File: src/rtl/seq_tx_pkg.sv
// rtl/seq_tx_pkg.sv - shared state encoding, default preamble and helpers for the 1010 serial transmitter
package seq_tx_pkg;

    localparam logic [1:0] S_IDLE = 2'd0;
    localparam logic [1:0] S_PRE  = 2'd1;
    localparam logic [1:0] S_DATA = 2'd2;
    localparam logic [1:0] S_GAP  = 2'd3;

    typedef enum logic [1:0] {
        ST_IDLE = S_IDLE,
        ST_PRE  = S_PRE,
        ST_DATA = S_DATA,
        ST_GAP  = S_GAP
    } state_t;

    localparam logic [3:0] DEF_PRE_PATTERN = 4'b1010;

    // Largest segment length, used to size the shared bit counter.
    function automatic int max3(input int a, input int b, input int c);
        int m;
        m = (a > b) ? a : b;
        return (m > c) ? m : c;
    endfunction

endpackage

File: src/rtl/seq_1010_tx_if.sv
// rtl/seq_1010_tx_if.sv - word handshake and serial line bundle of the 1010 transmitter
// Ports (via modports):
//   master : drives in_data/in_valid/abort, observes in_ready/out/out_en/busy/done
//   slave  : the transmitter side of the same signals
interface seq_1010_tx_if #(
    parameter int WIDTH = 8
);
    logic [WIDTH-1:0] in_data;
    logic             in_valid;
    logic             in_ready;
    logic             abort;
    logic             out;
    logic             out_en;
    logic             busy;
    logic             done;

    modport master (
        output in_data, in_valid, abort,
        input  in_ready, out, out_en, busy, done
    );

    modport slave (
        input  in_data, in_valid, abort,
        output in_ready, out, out_en, busy, done
    );
endinterface

File: src/rtl/piso_shift.sv
// rtl/piso_shift.sv - parallel-load, MSB-first shift register
// Ports:
//   clk, rst  : clock, asynchronous active-low reset
//   load      : capture din (wins over shift)
//   shift     : move contents one place toward the MSB, zero fill
//   din       : parallel load value
//   msb       : current serial bit
module piso_shift #(
    parameter int N = 8
) (
    input  logic         clk,
    input  logic         rst,
    input  logic         load,
    input  logic         shift,
    input  logic [N-1:0] din,
    output logic         msb
);

    logic [N-1:0] q;

    always_ff @(posedge clk or negedge rst) begin
        if (!rst) begin
            q <= '0;
        end else if (load) begin
            q <= din;
        end else if (shift) begin
            // Plain shift keeps the N=1 case legal (no q[N-2:0] slice).
            q <= q << 1;
        end
    end

    assign msb = q[N-1];

endmodule

File: src/rtl/seq_1010_tx.sv
// rtl/seq_1010_tx.sv - frames parallel words as preamble + MSB-first data + idle gap on a serial line
// Ports:
//   clk  : clock, all logic on posedge
//   rst  : asynchronous active-low reset
//   bus  : seq_1010_tx_if.slave - in_data/in_valid/in_ready handshake, abort,
//          serial out, out_en (preamble or data bit), busy, done (last data bit)
module seq_1010_tx
    import seq_tx_pkg::*;
#(
    parameter int                 WIDTH       = 8,
    parameter int                 PRE_LEN     = 4,
    parameter logic [PRE_LEN-1:0] PRE_PATTERN = PRE_LEN'(DEF_PRE_PATTERN),
    parameter int                 GAP_LEN     = 2
) (
    input  logic          clk,
    input  logic          rst,
    seq_1010_tx_if.slave  bus
);

    localparam int CW = $clog2(max3(WIDTH, PRE_LEN, GAP_LEN) + 1);

    state_t        state, state_nxt;
    logic [CW-1:0] cnt, cnt_nxt;
    logic          accept;
    logic          last;
    logic          pre_bit;
    logic          data_bit;

    assign accept = bus.in_valid && bus.in_ready;
    assign last   = (cnt == CW'(1));

    // Both shifters are loaded on the accept edge so in_data may change afterwards.
    piso_shift #(.N(PRE_LEN)) u_pre (
        .clk   (clk),
        .rst   (rst),
        .load  (accept),
        .shift (state == ST_PRE),
        .din   (PRE_PATTERN),
        .msb   (pre_bit)
    );

    piso_shift #(.N(WIDTH)) u_data (
        .clk   (clk),
        .rst   (rst),
        .load  (accept),
        .shift (state == ST_DATA),
        .din   (bus.in_data),
        .msb   (data_bit)
    );

    always_ff @(posedge clk or negedge rst) begin
        if (!rst) begin
            state <= ST_IDLE;
            cnt   <= '0;
        end else begin
            state <= state_nxt;
            cnt   <= cnt_nxt;
        end
    end

    // Counter is loaded with the segment length on entry and the segment is
    // left when it reads 1, so it never decrements past 1.
    always_comb begin
        state_nxt = state;
        cnt_nxt   = cnt;
        case (state)
            ST_IDLE: begin
                if (accept) begin
                    state_nxt = ST_PRE;
                    cnt_nxt   = CW'(PRE_LEN);
                end
            end
            ST_PRE: begin
                if (last) begin
                    state_nxt = ST_DATA;
                    cnt_nxt   = CW'(WIDTH);
                end else begin
                    cnt_nxt = cnt - CW'(1);
                end
            end
            ST_DATA: begin
                if (last) begin
                    if (GAP_LEN > 0) begin
                        state_nxt = ST_GAP;
                        cnt_nxt   = CW'(GAP_LEN);
                    end else begin
                        state_nxt = ST_IDLE;
                        cnt_nxt   = '0;
                    end
                end else begin
                    cnt_nxt = cnt - CW'(1);
                end
            end
            ST_GAP: begin
                if (last) begin
                    state_nxt = ST_IDLE;
                    cnt_nxt   = '0;
                end else begin
                    cnt_nxt = cnt - CW'(1);
                end
            end
            default: begin
                state_nxt = ST_IDLE;
                cnt_nxt   = '0;
            end
        endcase
        if (bus.abort && (state != ST_IDLE)) begin
            state_nxt = ST_IDLE;
            cnt_nxt   = '0;
        end
    end

    // The line is a state-selected mux of flop outputs, so it carries no
    // combinational path from any input.
    assign bus.out      = (state == ST_PRE)  ? pre_bit  :
                          (state == ST_DATA) ? data_bit : 1'b0;
    assign bus.out_en   = (state == ST_PRE) || (state == ST_DATA);
    assign bus.busy     = (state != ST_IDLE);
    assign bus.in_ready = (state == ST_IDLE) && !bus.abort;
    // An abort raised while the last data bit is on the line cancels the pulse.
    assign bus.done     = (state == ST_DATA) && last && !bus.abort;

endmodule

File: src/flat_wrapper.sv
// flat-port wrapper written by rule: the top's interface ports become plain ports
module seq_1010_tx_flat import seq_tx_pkg::*;
#(
    parameter int                 WIDTH       = 8,
    parameter int                 PRE_LEN     = 4,
    parameter logic [PRE_LEN-1:0] PRE_PATTERN = PRE_LEN'(DEF_PRE_PATTERN),
    parameter int                 GAP_LEN     = 2
)
  (clk, rst, bus_in_data, bus_in_valid, bus_abort, bus_in_ready, bus_out, bus_out_en, bus_busy, bus_done);
  seq_1010_tx_if #(.WIDTH(WIDTH)) bus_i ();
  input  logic clk;
  input  logic rst;
  input wire logic [$bits(bus_i.in_data)-1:0] bus_in_data;
  input wire logic [$bits(bus_i.in_valid)-1:0] bus_in_valid;
  input wire logic [$bits(bus_i.abort)-1:0] bus_abort;
  output wire logic [$bits(bus_i.in_ready)-1:0] bus_in_ready;
  output wire logic [$bits(bus_i.out)-1:0] bus_out;
  output wire logic [$bits(bus_i.out_en)-1:0] bus_out_en;
  output wire logic [$bits(bus_i.busy)-1:0] bus_busy;
  output wire logic [$bits(bus_i.done)-1:0] bus_done;
  assign bus_i.in_data = bus_in_data;
  assign bus_i.in_valid = bus_in_valid;
  assign bus_i.abort = bus_abort;
  assign bus_in_ready = bus_i.in_ready;
  assign bus_out = bus_i.out;
  assign bus_out_en = bus_i.out_en;
  assign bus_busy = bus_i.busy;
  assign bus_done = bus_i.done;
  seq_1010_tx #(.WIDTH(WIDTH), .PRE_LEN(PRE_LEN), .PRE_PATTERN(PRE_PATTERN), .GAP_LEN(GAP_LEN)) u_core (.clk(clk), .rst(rst), .bus(bus_i));
endmodule
File: config.mk
export PLATFORM = ihp-sg13g2
export DESIGN_NAME = seq_1010_tx_flat
export DESIGN_NICKNAME = d
export VERILOG_FILES = /design/src/rtl/seq_tx_pkg.sv /design/src/rtl/seq_1010_tx_if.sv /design/src/rtl/piso_shift.sv /design/src/rtl/seq_1010_tx.sv /design/src/flat_wrapper.sv
export SDC_FILE = /design/constraint.sdc
export NUM_CORES = 1
export LEC_CHECK = 0
export BUFFER_PORTS_ARGS = -buffer_cell sg13g2_buf_2
export CORE_AREA = 17 17 80 83
export DETAILED_ROUTE_END_ITERATION = 12
export DIE_AREA = 0 0 97 100
export GPL_TIMING_DRIVEN = 0
export PLACE_DENSITY_LB_ADDON = 0.05
export SLEW_MARGIN = 25
export SYNTH_ARGS = -nofsm -noshare
export SYNTH_HDL_FRONTEND = slang
export SYNTH_SLANG_ARGS = --single-unit
File: constraint.sdc
create_clock -name clk -period 1.6 [get_ports clk]
set_clock_uncertainty 0.15 [all_clocks]
set_input_delay 0.08 -clock clk [delete_from_list [all_inputs] [get_ports clk]]
set_output_delay 0.08 -clock clk [all_outputs]
set_load 0.01 [all_outputs]
==> run_results.csv, run 1 <==
group,metric,value,unit
synthesis,synth_compound_area_share,17.21,%
clocking,h-tree-depth,2,
pwr,leakage,0.1187,uW
global_route,grt_max_degree,9,
drt,routed-wl-metal4,15,um
cells_and_area,multiInputGateArea,602.4,um2
critical_path,cp_max_fo,8,
synthesis,synth_top_area_share,51.35,%
place,place_hpwl,2111,um
timing,fin_crit_sh,92.59,%
critical_path,crit_start,"bus_abort",
global_route,grt_pass1_wl,4881,um
timing,worst_pin_slew,0.2242,ns
drt,drt_first_pass_iters,3,
cells_and_area,syn_to_final_growth,26.17,%
clocking,numCtsBuffers,5,
drt,vias_per_cell,5.558,
drt,ant_nets,0,
min_path,worstHoldPathCells,4,
floorplan,io_pins,17,
synthesis,netlist_area,1622,um2
synthesis,synth.distinct_cells,21,
critical_path,cp-end-kind,"register",
synthesis,ys_ff_latch,17,
drt,drcViolationCount,0,
timing,setup_viol,0,
critical_path,rr_worst_depth,6,
drt,vias,767,
place,gp_congestion,0.4700,
floorplan,n_tap_cell,0,
synthesis,synth_top_cell_by_area,"dfrbpq_1",
timing,maxSlewViolCount,0,
place,port_buffers,15,
global_route,antenna_found_initial,0,
synthesis,post_synth_and_or_nand_nor_area_fraction,17.68,%
min_path,worst_hold_path.endpoint,"u_core.cnt[2]",
critical_path,arrival,1.40,ns
timing,drv_fanout,0,
pwr,irDropWorstVdd,4.233,mV
floorplan,die_w,97,um
cells_and_area,ff_latch_area,832.8,um2
cells_and_area,n_fill_cell,226,
min_path,hp-start,"bus_in_valid",
min_path,worst_hold_path_type,"in2reg",
timing,fin_setup_tns,0,ns
timing,max_clock_freq,675.0,MHz
synthesis,syn_inst,98,
clocking,root_buffer,"buf_2",
clocking,cts_tree,"done",
drt,wl_metal3,1311,um
synthesis,synth_xor_xnor_area_share,0.8950,%
critical_path,r2r-end,"u_core.state[0]",
timing,hold_viol,0,
synthesis,ys_top_cells_by_area,"dfrbpq_1, buf_8, o21ai_1",
drt,wl_metal2,1572,um
synthesis,synth_seq_area_share,51.35,%
drt,wl,2899,um
cells_and_area,drive_above_1_share,20.29,%
timing,grt_setup_unrepaired,"false",
global_route,globalRouteTotalUtil,4.881,%
timing,slew_headroom,91.06,%
critical_path,crit_required,1.51,ns
global_route,grt_pass1_vias,832,
run,drv_cap,0,
global_route,overflow,0,
pwr,power_density,561.3,nW/um2
clocking,clkLatencyLatePin,0.20,ns
synthesis,synth_comb_area_leader,"simple AND/OR/NAND/NOR gates",
floorplan,initial_utilization,42.98,%
floorplan,rows,16,
synthesis,avgSynthCellArea,16.55,um2
critical_path,cp-start-kind,"input pin",
critical_path,setup.worst_path.class,"in2reg",
clocking,clk_path_buf_depth,2,
clocking,clk_pin_slew,0.07,ns
timing,min_period,1.482,ns
cells_and_area,fin_util,54.23,%
floorplan,coreArea,3774,um2
drt,wl_per_cell,21.01,um
cells_and_area,antenna_cells,0,
critical_path,rrSetupSlack,0.26,ns
floorplan,dieHeight,100,um
clocking,numClockSinks,17,
status,status,"complete, no violations",
critical_path,r2r-start,"u_core.cnt[0]",
drt,routed.top_layer,"Metal4",
drt,detail_route.iter0.violations,58,
floorplan,die_area,9700,um2
synthesis,yosys_warnings,1,
cells_and_area,nets,149,
clocking,cts_setup_buffers,0,
synthesis,syn_nets,110,
synthesis,yosys-mux-area-fraction,1.119,%
metal layers:
metal   GRT usage [%]  vias to the layer above
Metal1              -                      425
Metal2          11.61                      336
Metal3          8.355                        6
Metal4              0                        0
Metal5              0                        -
critical path, stage by stage:
cell           delay, ns
dlygate4sd3_1       0.38
buf_8               0.08
buf_1               0.14
nor2b_2             0.11
and2_1              0.13
buf_8               0.08
buf_8               0.07
buf_1               0.17
a22oi_1             0.10
o21ai_1             0.05
state kept, by name, summed over array words and instances, names as in the netlist:
| signal | flops |
|---|---|
| u_core.cnt | 4 |
| u_core.state | 2 |
| u_core.u_data.q | 8 |
| u_core.u_pre.q | 3 |
synth_stat cells, drive strengths merged:
cell / count
dfrbpq: 17
inv: 12
o21ai: 10
a22oi: 8
a21oi: 7
nand2: 7
nor2: 7
buf: 6
nor3: 5
or2: 4
a21o: 3
nand2b: 3
nor2b: 2
nor4: 2
and2: 1
mux2: 1
nand3: 1
nand4: 1
xnor2: 1
stage by stage:
stage	instances	instance area, um2	hold WS (ns)	setup slack [ns]	power [uW]
after floorplan	98	1622	0.02557	0.5849	904.0
after global placement	113	1758	0.06199	0.5028	956.5
after detailed placement	119	1802	0.1032	0.2978	967.0
after CTS	138	2043	0.04915	0.06796	1153
after global routing	138	2047	0.02917	0.05198	1208
final	138	2047	0.04506	0.1185	1149
worst max path at each step:
stage	end	slack [ns]	cells past startpoint
finish	u_core.u_data.q[1]	0.12	10
global route	u_core.u_data.q[5]	0.05	10
CTS	u_core.u_data.q[1]	0.07	10
detailed placement	u_core.u_data.q[1]	0.30	9
global placement	u_core.u_data.q[1]	0.50	5
floorplan	u_core.u_data.q[1]	0.58	7
layout by cell type, fill, tap and decap left out, drive strengths merged:
| cell | synthesis | final |
|---|---|---|
| o21ai | 10 | 10 |
| dfrbpq | 17 | 17 |
| nand2 | 7 | 7 |
| or2 | 4 | 4 |
| mux2 | 1 | 1 |
| nand2b | 3 | 3 |
| dlygate4sd3 | 0 | 11 |
| a21oi | 7 | 7 |
| buf | 6 | 32 |
| inv | 12 | 15 |
| a21o | 3 | 3 |
| and2 | 1 | 1 |
| nand4 | 1 | 1 |
| nand3 | 1 | 1 |
| nor2 | 7 | 7 |
| xnor2 | 1 | 1 |
| nor3 | 5 | 5 |
| a22oi | 8 | 8 |
| nor4 | 2 | 2 |
| nor2b | 2 | 2 |
layout make-up:
cell class / instances / share of cell area, %
inverter: 12 / 3.191
sequential: 17 / 40.69
multi-input combinational: 63 / 29.43
timing repair buffer: 32 / 17.55
clock buffer: 5 / 2.216
clock inverter: 3 / 0.7979
buffer: 6 / 6.117
cell families (layout without fill, tap and decap cells):
| group | Yosys count | count (layout) |
|---|---|---|
| mux | 1 | 1 |
| xor+xnor | 1 | 1 |
| flops | 17 | 17 |
| buf+inv | 18 | 58 |
| simple gates | 33 | 33 |
| compound gates | 28 | 28 |
timing repair:
item / 4_1_cts / 5_1_grt
hold buffers: 11 / 0
setup endpoints to repair: 0 / 4
resized for setup: 0 / 1
endpoints found under the hold margin: 11 / 0
where the power goes:
| part | internal, uW | switching (uW) | total, uW |
|---|---|---|---|
| Clock | 67.8 | 103 | 170 |
| Combinational | 118 | 102 | 220 |
| Sequential | 713 | 45.0 | 758 |
| Total | 899 | 250 | 1150 |
(Power assumes the default switching activity.)
==> inputs of run 2 (changes only) <==
--- a/config.mk
+++ b/config.mk
@@ -10,7 +10,7 @@
 export DETAILED_ROUTE_END_ITERATION = 12
 export DIE_AREA = 0 0 97 100
 export GPL_TIMING_DRIVEN = 0
-export PLACE_DENSITY_LB_ADDON = 0.05
+export PLACE_DENSITY_LB_ADDON = 0.25
 export SLEW_MARGIN = 25
 export SYNTH_ARGS = -nofsm -noshare
 export SYNTH_HDL_FRONTEND = slang
==> run_results.csv, run 2 (synthesis results as in run 1) <==
group,metric,value,unit
global_route,overflow,0,
cells_and_area,design_area,2047,um2
pwr,irDropWorstVdd,3.100,mV
critical_path,rr_worst_depth,8,
cells_and_area,antenna_cells,0,
drt,vias_per_cell,5.725,
place,gp_congestion,0.4697,
global_route,antenna_found_initial,0,
critical_path,crit_required,1.50,ns
critical_path,r2r-start,"u_core.state[0]",
critical_path,rrSetupSlack,0.33,ns
floorplan,n_tap_cell,0,
critical_path,setup.worst_path.class,"in2reg",
cells_and_area,final_cell_mix,"buf_2, dfrbpq_1, inv_1",
floorplan,initial_utilization,42.98,%
critical_path,arrival,1.41,ns
pwr,power_density,560.4,nW/um2
clocking,cts_tree,"done",
floorplan,io_pins,17,
floorplan,coreArea,3774,um2
drt,drt_first_pass_iters,4,
timing,maxSlewViolCount,0,
critical_path,cp-start-kind,"input pin",
timing,drv_fanout,0,
clocking,clkLatencyLatePin,0.18,ns
cells_and_area,syn_to_final_growth,26.17,%
global_route,grt_pass1_vias,831,
clocking,root_buffer,"buf_2",
cells_and_area,drive_above_1_share,20.29,%
clocking,cts_setup_buffers,0,
place,place_hpwl,2168,um
clocking,clk_path_buf_depth,2,
timing,hold_viol,0,
drt,wl_metal2,1597,um
min_path,hp-start,"u_core.u_data.q[0]",
timing,fin_crit_sh,94.62,%
timing,fin_setup_tns,0,ns
drt,vias,790,
min_path,worst_hold_path.endpoint,"u_core.u_data.q[0]",
pwr,finalPower,1147,uW
timing,worst_pin_slew,0.2441,ns
status,status,"complete, no violations",
place,port_buffers,15,
min_path,worstHoldPathCells,2,
pwr,leakage,0.1187,uW
critical_path,r2r-end,"u_core.u_data.q[1]",
floorplan,die_area,9700,um2
global_route,grt_pass1_wl,4910,um
drt,detail_route.iter0.violations,27,
cells_and_area,reg_top3,"u_core.u_data.q (8), u_core.cnt (4), u_core.u_pre.q (3)",
timing,setup_viol,0,
timing,worst_hold_slack,0.1582,ns
clocking,clk_pin_slew,0.06,ns
run,drv_cap,0,
clocking,numCtsBuffers,5,
floorplan,die_w,97,um
critical_path,cp-end-kind,"register",
clocking,numClockSinks,17,
cells_and_area,nets,149,
drt,drcViolationCount,0,
drt,wl,2929,um
timing,min_period,1.514,ns
drt,ant_nets,0,
cells_and_area,regMostFlops,"u_core.u_data.q",
global_route,grt_max_degree,9,
floorplan,rows,16,
timing,slew_headroom,90.27,%
cells_and_area,final_common_cell,"buf_2",
global_route,globalRouteTotalUtil,4.691,%
timing,max_clock_freq,660.5,MHz
timing,grt_setup_unrepaired,"false",
drt,routed-wl-metal4,31,um
drt,wl_per_cell,21.22,um
drt,wl_metal3,1301,um
min_path,worst_hold_path_type,"reg2reg",
critical_path,cp_max_fo,8,
place,placed_area,1802,um2
cells_and_area,largest_reg_flops,8,
floorplan,dieHeight,100,um
clocking,h-tree-depth,2,
## run 2: cell counts in the layout (fill, tap and decap cells not counted)
No cell type changed its count.
## run 2: how the worst max path moves through the flow
stage                               start                 end  cells after the start  slack (ns)
final                           bus_abort  u_core.u_data.q[1]                     10        0.09
after global routing            bus_abort  u_core.u_data.q[1]                     10        0.04
after CTS                       bus_abort  u_core.u_data.q[1]                     10        0.04
after detailed placement        bus_abort  u_core.u_data.q[6]                      9        0.27
after global placement    u_core.state[1]  u_core.u_data.q[2]                      5        0.52
after floorplan           u_core.state[0]  u_core.u_data.q[1]                      7        0.58
## run 2: worst max-delay path, cell delays in order
cell,delay (ns)
dlygate4sd3_1,0.39
buf_8,0.09
buf_1,0.14
nor2b_2,0.11
and2_1,0.13
buf_8,0.08
buf_8,0.06
buf_1,0.16
a22oi_1,0.10
o21ai_1,0.06
## run 2: final cells by class
class / count / area, um2
buffer: 6 / 125.2
clock buffer: 5 / 45.36
clock inverter: 3 / 16.33
fill: 224 / 1727
inverter: 12 / 65.32
multi-input combinational: 63 / 602.4
sequential: 17 / 832.8
timing repair buffer: 32 / 359.3
## run 2: power breakdown
part	total, uW	switching, uW	internal, uW
combinational	221	104	117
clock	166	98.5	67.8
sequential	760	46.5	713
## run 2: per-stage QoR
| stage | cells | worst slack (ns) | utilization [%] |
|---|---|---|---|
| 5_1_grt | 138 | 0.03966 | 54.23 |
| 4_1_cts | 138 | 0.03820 | 54.13 |
| 2_1_floorplan | 98 | 0.5849 | - |
| 6_report | 138 | 0.08607 | 54.23 |
| 3_3_place_gp | 113 | 0.5153 | 46.59 |
| 3_5_place_dp | 119 | 0.2720 | 47.74 |
## run 2: layer usage
layer	vias up	share of wire (%)	track usage [%]
Metal1	421	-	-
Metal3	11	44	7.216
Metal5	-	0	0
Metal2	358	55	12.31
Metal4	0	1.1	0
## run 2: repair_timing
action / in CTS / in global routing
setup endpoints to repair: 0 / 2
hold endpoints to repair: 11 / 0
hold buffers: 11 / 0
resized for setup: 0 / 1
==> inputs of run 3 (changes only) <==
--- a/config.mk
+++ b/config.mk
@@ -5,6 +5,7 @@
 export SDC_FILE = /design/constraint.sdc
 export NUM_CORES = 1
 export LEC_CHECK = 0
+export ABC_AREA = 1
 export BUFFER_PORTS_ARGS = -buffer_cell sg13g2_buf_2
 export CORE_AREA = 17 17 80 83
 export DETAILED_ROUTE_END_ITERATION = 12
@@ -14,4 +15,5 @@
 export SLEW_MARGIN = 25
 export SYNTH_ARGS = -nofsm -noshare
 export SYNTH_HDL_FRONTEND = slang
+export SYNTH_HIERARCHICAL = 1
 export SYNTH_SLANG_ARGS = --single-unit
==> run_results.csv, run 3 <==
group,metric,value,unit
status,status,"complete, no violations",
floorplan,rows,16,
synthesis,ys_ff_latch,18,
min_path,worstHoldPathCells,5,
cells_and_area,final_cell_mix,"nand2_1, nand3_1, buf_2",
clocking,clk_path_buf_depth,2,
drt,ant_nets,0,
global_route,globalRouteTotalUtil,4.981,%
synthesis,yosys_warnings,6,
place,gp_congestion,0.4969,
cells_and_area,antenna_cells,0,
timing,min_period,1.443,ns
pwr,clkPwrFrac,10.2,%
clocking,numCtsBuffers,5,
drt,wl_per_cell,18.45,um
global_route,grt_max_degree,9,
critical_path,rrSetupSlack,0.16,ns
pwr,power_density,764.2,nW/um2
cells_and_area,syn_to_final_growth,23.97,%
synthesis,syn_inst,122,
timing,setup_viol,0,
pwr,irDropWorstVdd,21.77,mV
synthesis,synth_top_area_share,50.21,%
cells_and_area,design_area,2177,um2
cells_and_area,regMostFlops,"u_core/u_data/q",
pwr,p_sw,502.5,uW
timing,worst_pin_slew,0.2258,ns
place,pre_cts_ws,-0.1094,ns
place,place_hpwl,2254,um
min_path,hp-start,"bus_in_valid",
timing,hold_viol,0,
min_path,worst_hold_path.endpoint,"u_core/cnt[2]",
place,port_buffers,16,
pwr,finalPower,1664,uW
pwr,p_int,1161,uW
pwr,p_seq_share,57.7,%
timing,worst_hold_slack,0.02909,ns
synthesis,ys.flop_type,"dfrbpq_1",
pwr,power_frac_comb,32.0,%
timing,slew_headroom,90.99,%
drt,wl_metal3,1351,um
cells_and_area,nets,175,
synthesis,netlist_area,1756,um2
floorplan,n_tap_cell,0,
timing,grt_setup_unrepaired,"false",
clocking,clkLatencyLatePin,0.20,ns
pwr,swShare,30.20,%
drt,drcViolationCount,0,
drt,wl,3008,um
synthesis,yosysMostFrequentCell,"nand2_1",
cells_and_area,fin_cells,163,
global_route,grt_pass1_wl,5090,um
clocking,numClockSinks,18,
critical_path,r2r-end,"u_core/u_data/q[5]",
timing,max_clock_freq,693.1,MHz
floorplan,dieHeight,100,um
critical_path,crit_required,1.53,ns
pwr,leakage,0.1108,uW
timing,setup_slack,0.1571,ns
drt,routed-wl-metal4,60,um
timing,drv_fanout,0,
timing,fin_crit_sh,90.18,%
critical_path,cp_max_fo,8,
clocking,root_buffer,"buf_2",
min_path,worst_hold_path_type,"in2reg",
critical_path,arrival,1.37,ns
critical_path,r2r-start,"u_core/state[0]",
global_route,overflow,0,
synthesis,ys_top_cells_by_area,"dfrbpq_1, nand2_1, nand3_1",
cells_and_area,reg_top3,"u_core/u_data/q (8), u_core/cnt (4), u_core/u_pre/q (4)",
place,post-place-cells,145,
clocking,h-tree-depth,2,
global_route,antenna_found_initial,0,
drt,detail_route.iter0.violations,79,
synthesis,yosys-top-cells-count,"nand2_1, nand3_1, dfrbpq_1",
clocking,cts_tree,"done",
cells_and_area,drive_above_1_share,23.31,%
floorplan,io_pins,17,
drt,wl_metal2,1596,um
global_route,grt_pass1_vias,915,
floorplan,initial_utilization,46.54,%
timing,maxSlewViolCount,0,
floorplan,die_area,9700,um2
critical_path,rr_worst_depth,8,
cells_and_area,final_common_cell,"nand2_1",
synthesis,synth_top_cell_by_area,"dfrbpq_1",
synthesis,synth_seq_area_share,50.21,%
clocking,clk_pin_slew,0.06,ns
place,placed_area,1952,um2
run,drv_cap,0,
synthesis,avgSynthCellArea,14.40,um2
floorplan,coreArea,3774,um2
critical_path,cp-start-kind,"register",
drt,vias_per_cell,5.417,
drt,routed.top_layer,"Metal4",
drt,vias,883,
critical_path,setup.worst_path.class,"reg2reg",
floorplan,die_w,97,um
drt,drt_first_pass_iters,4,
synthesis,synth.distinct_cells,19,
cells_and_area,largest_reg_flops,8,
critical_path,cp-end-kind,"register",
[run 3: cell families after synthesis]
family / count (synthesis) / synth area share, %
and+or+nand+nor: 79 / 37.60
DFF: 18 / 50.21
buffers and inverters: 13 / 5.579
AOI/OAI and AO/OA: 9 / 4.959
other: 2 / 0.8264
xor gates and xnor gates: 1 / 0.8264
[run 3: stage by stage]
step                      setup TNS (ns)  utilization, %
after CTS                              0           57.31
after global routing                   0           57.69
final                                  0           57.69
after detailed placement         -0.7750           51.73
after global placement                 0           50.77
after floorplan                        0               -
[run 3: worst max-delay path, stage by stage (launching register included)]
cell	delay, ns
dfrbpq_1	0.23
nor2_2	0.14
inv_2	0.09
nor3_2	0.16
buf_8	0.11
buf_1	0.17
inv_2	0.12
nand3_1	0.06
nand3_1	0.09
[run 3: layer usage]
layer | GRT usage [%] | up-vias
Metal1 | - | 484
Metal2 | 12.31 | 385
Metal3 | 8.204 | 14
Metal4 | 0 | 0
Metal5 | 0 | -
[run 3: cell type report]
type / count / area (um2)
multi-input cells: 89 / 769.3
flip-flops and latches: 18 / 881.8
clock inverters: 2 / 10.89
clock buffers: 5 / 45.36
fillers: 216 / 1597
tie cells: 4 / 29.03
plain buffers: 1 / 23.59
repair buffers: 32 / 342.9
inverters: 12 / 74.39
[run 3: worst max path at each step]
stage	startpoint	to	slack, ns	depth (start not counted)
2_1_floorplan	u_core/state[0]	u_core/u_data/q[1]	0.31	7
3_3_place_gp	u_core/state[0]	u_core/u_data/q[5]	0.12	7
3_5_place_dp	u_core/state[0]	u_core/u_data/q[3]	-0.11	8
4_1_cts	u_core/state[0]	u_core/u_data/q[3]	0.07	8
5_1_grt	u_core/state[0]	u_core/u_data/q[5]	0.02	8
6_report	u_core/state[0]	u_core/u_data/q[5]	0.16	8
[run 3: what timing repair did]
action | in CTS | in global routing
resized for setup | 1 | 0
setup buffers | 0 | 2
endpoints found under the hold margin | 9 | 0
pin swaps | 0 | 1
endpoints found under the setup margin | 8 | 8
hold buffers | 9 | 0
[run 3: power groups by stage]
stage / clock network (uW) / logic, uW / registers (uW)
after floorplan: 0 / 377 / 950
after global placement: 0 / 495 / 970
after detailed placement: 0 / 518 / 972
after CTS: 174 / 534 / 963
after global routing: 194 / 610 / 977
final: 170 / 533 / 961
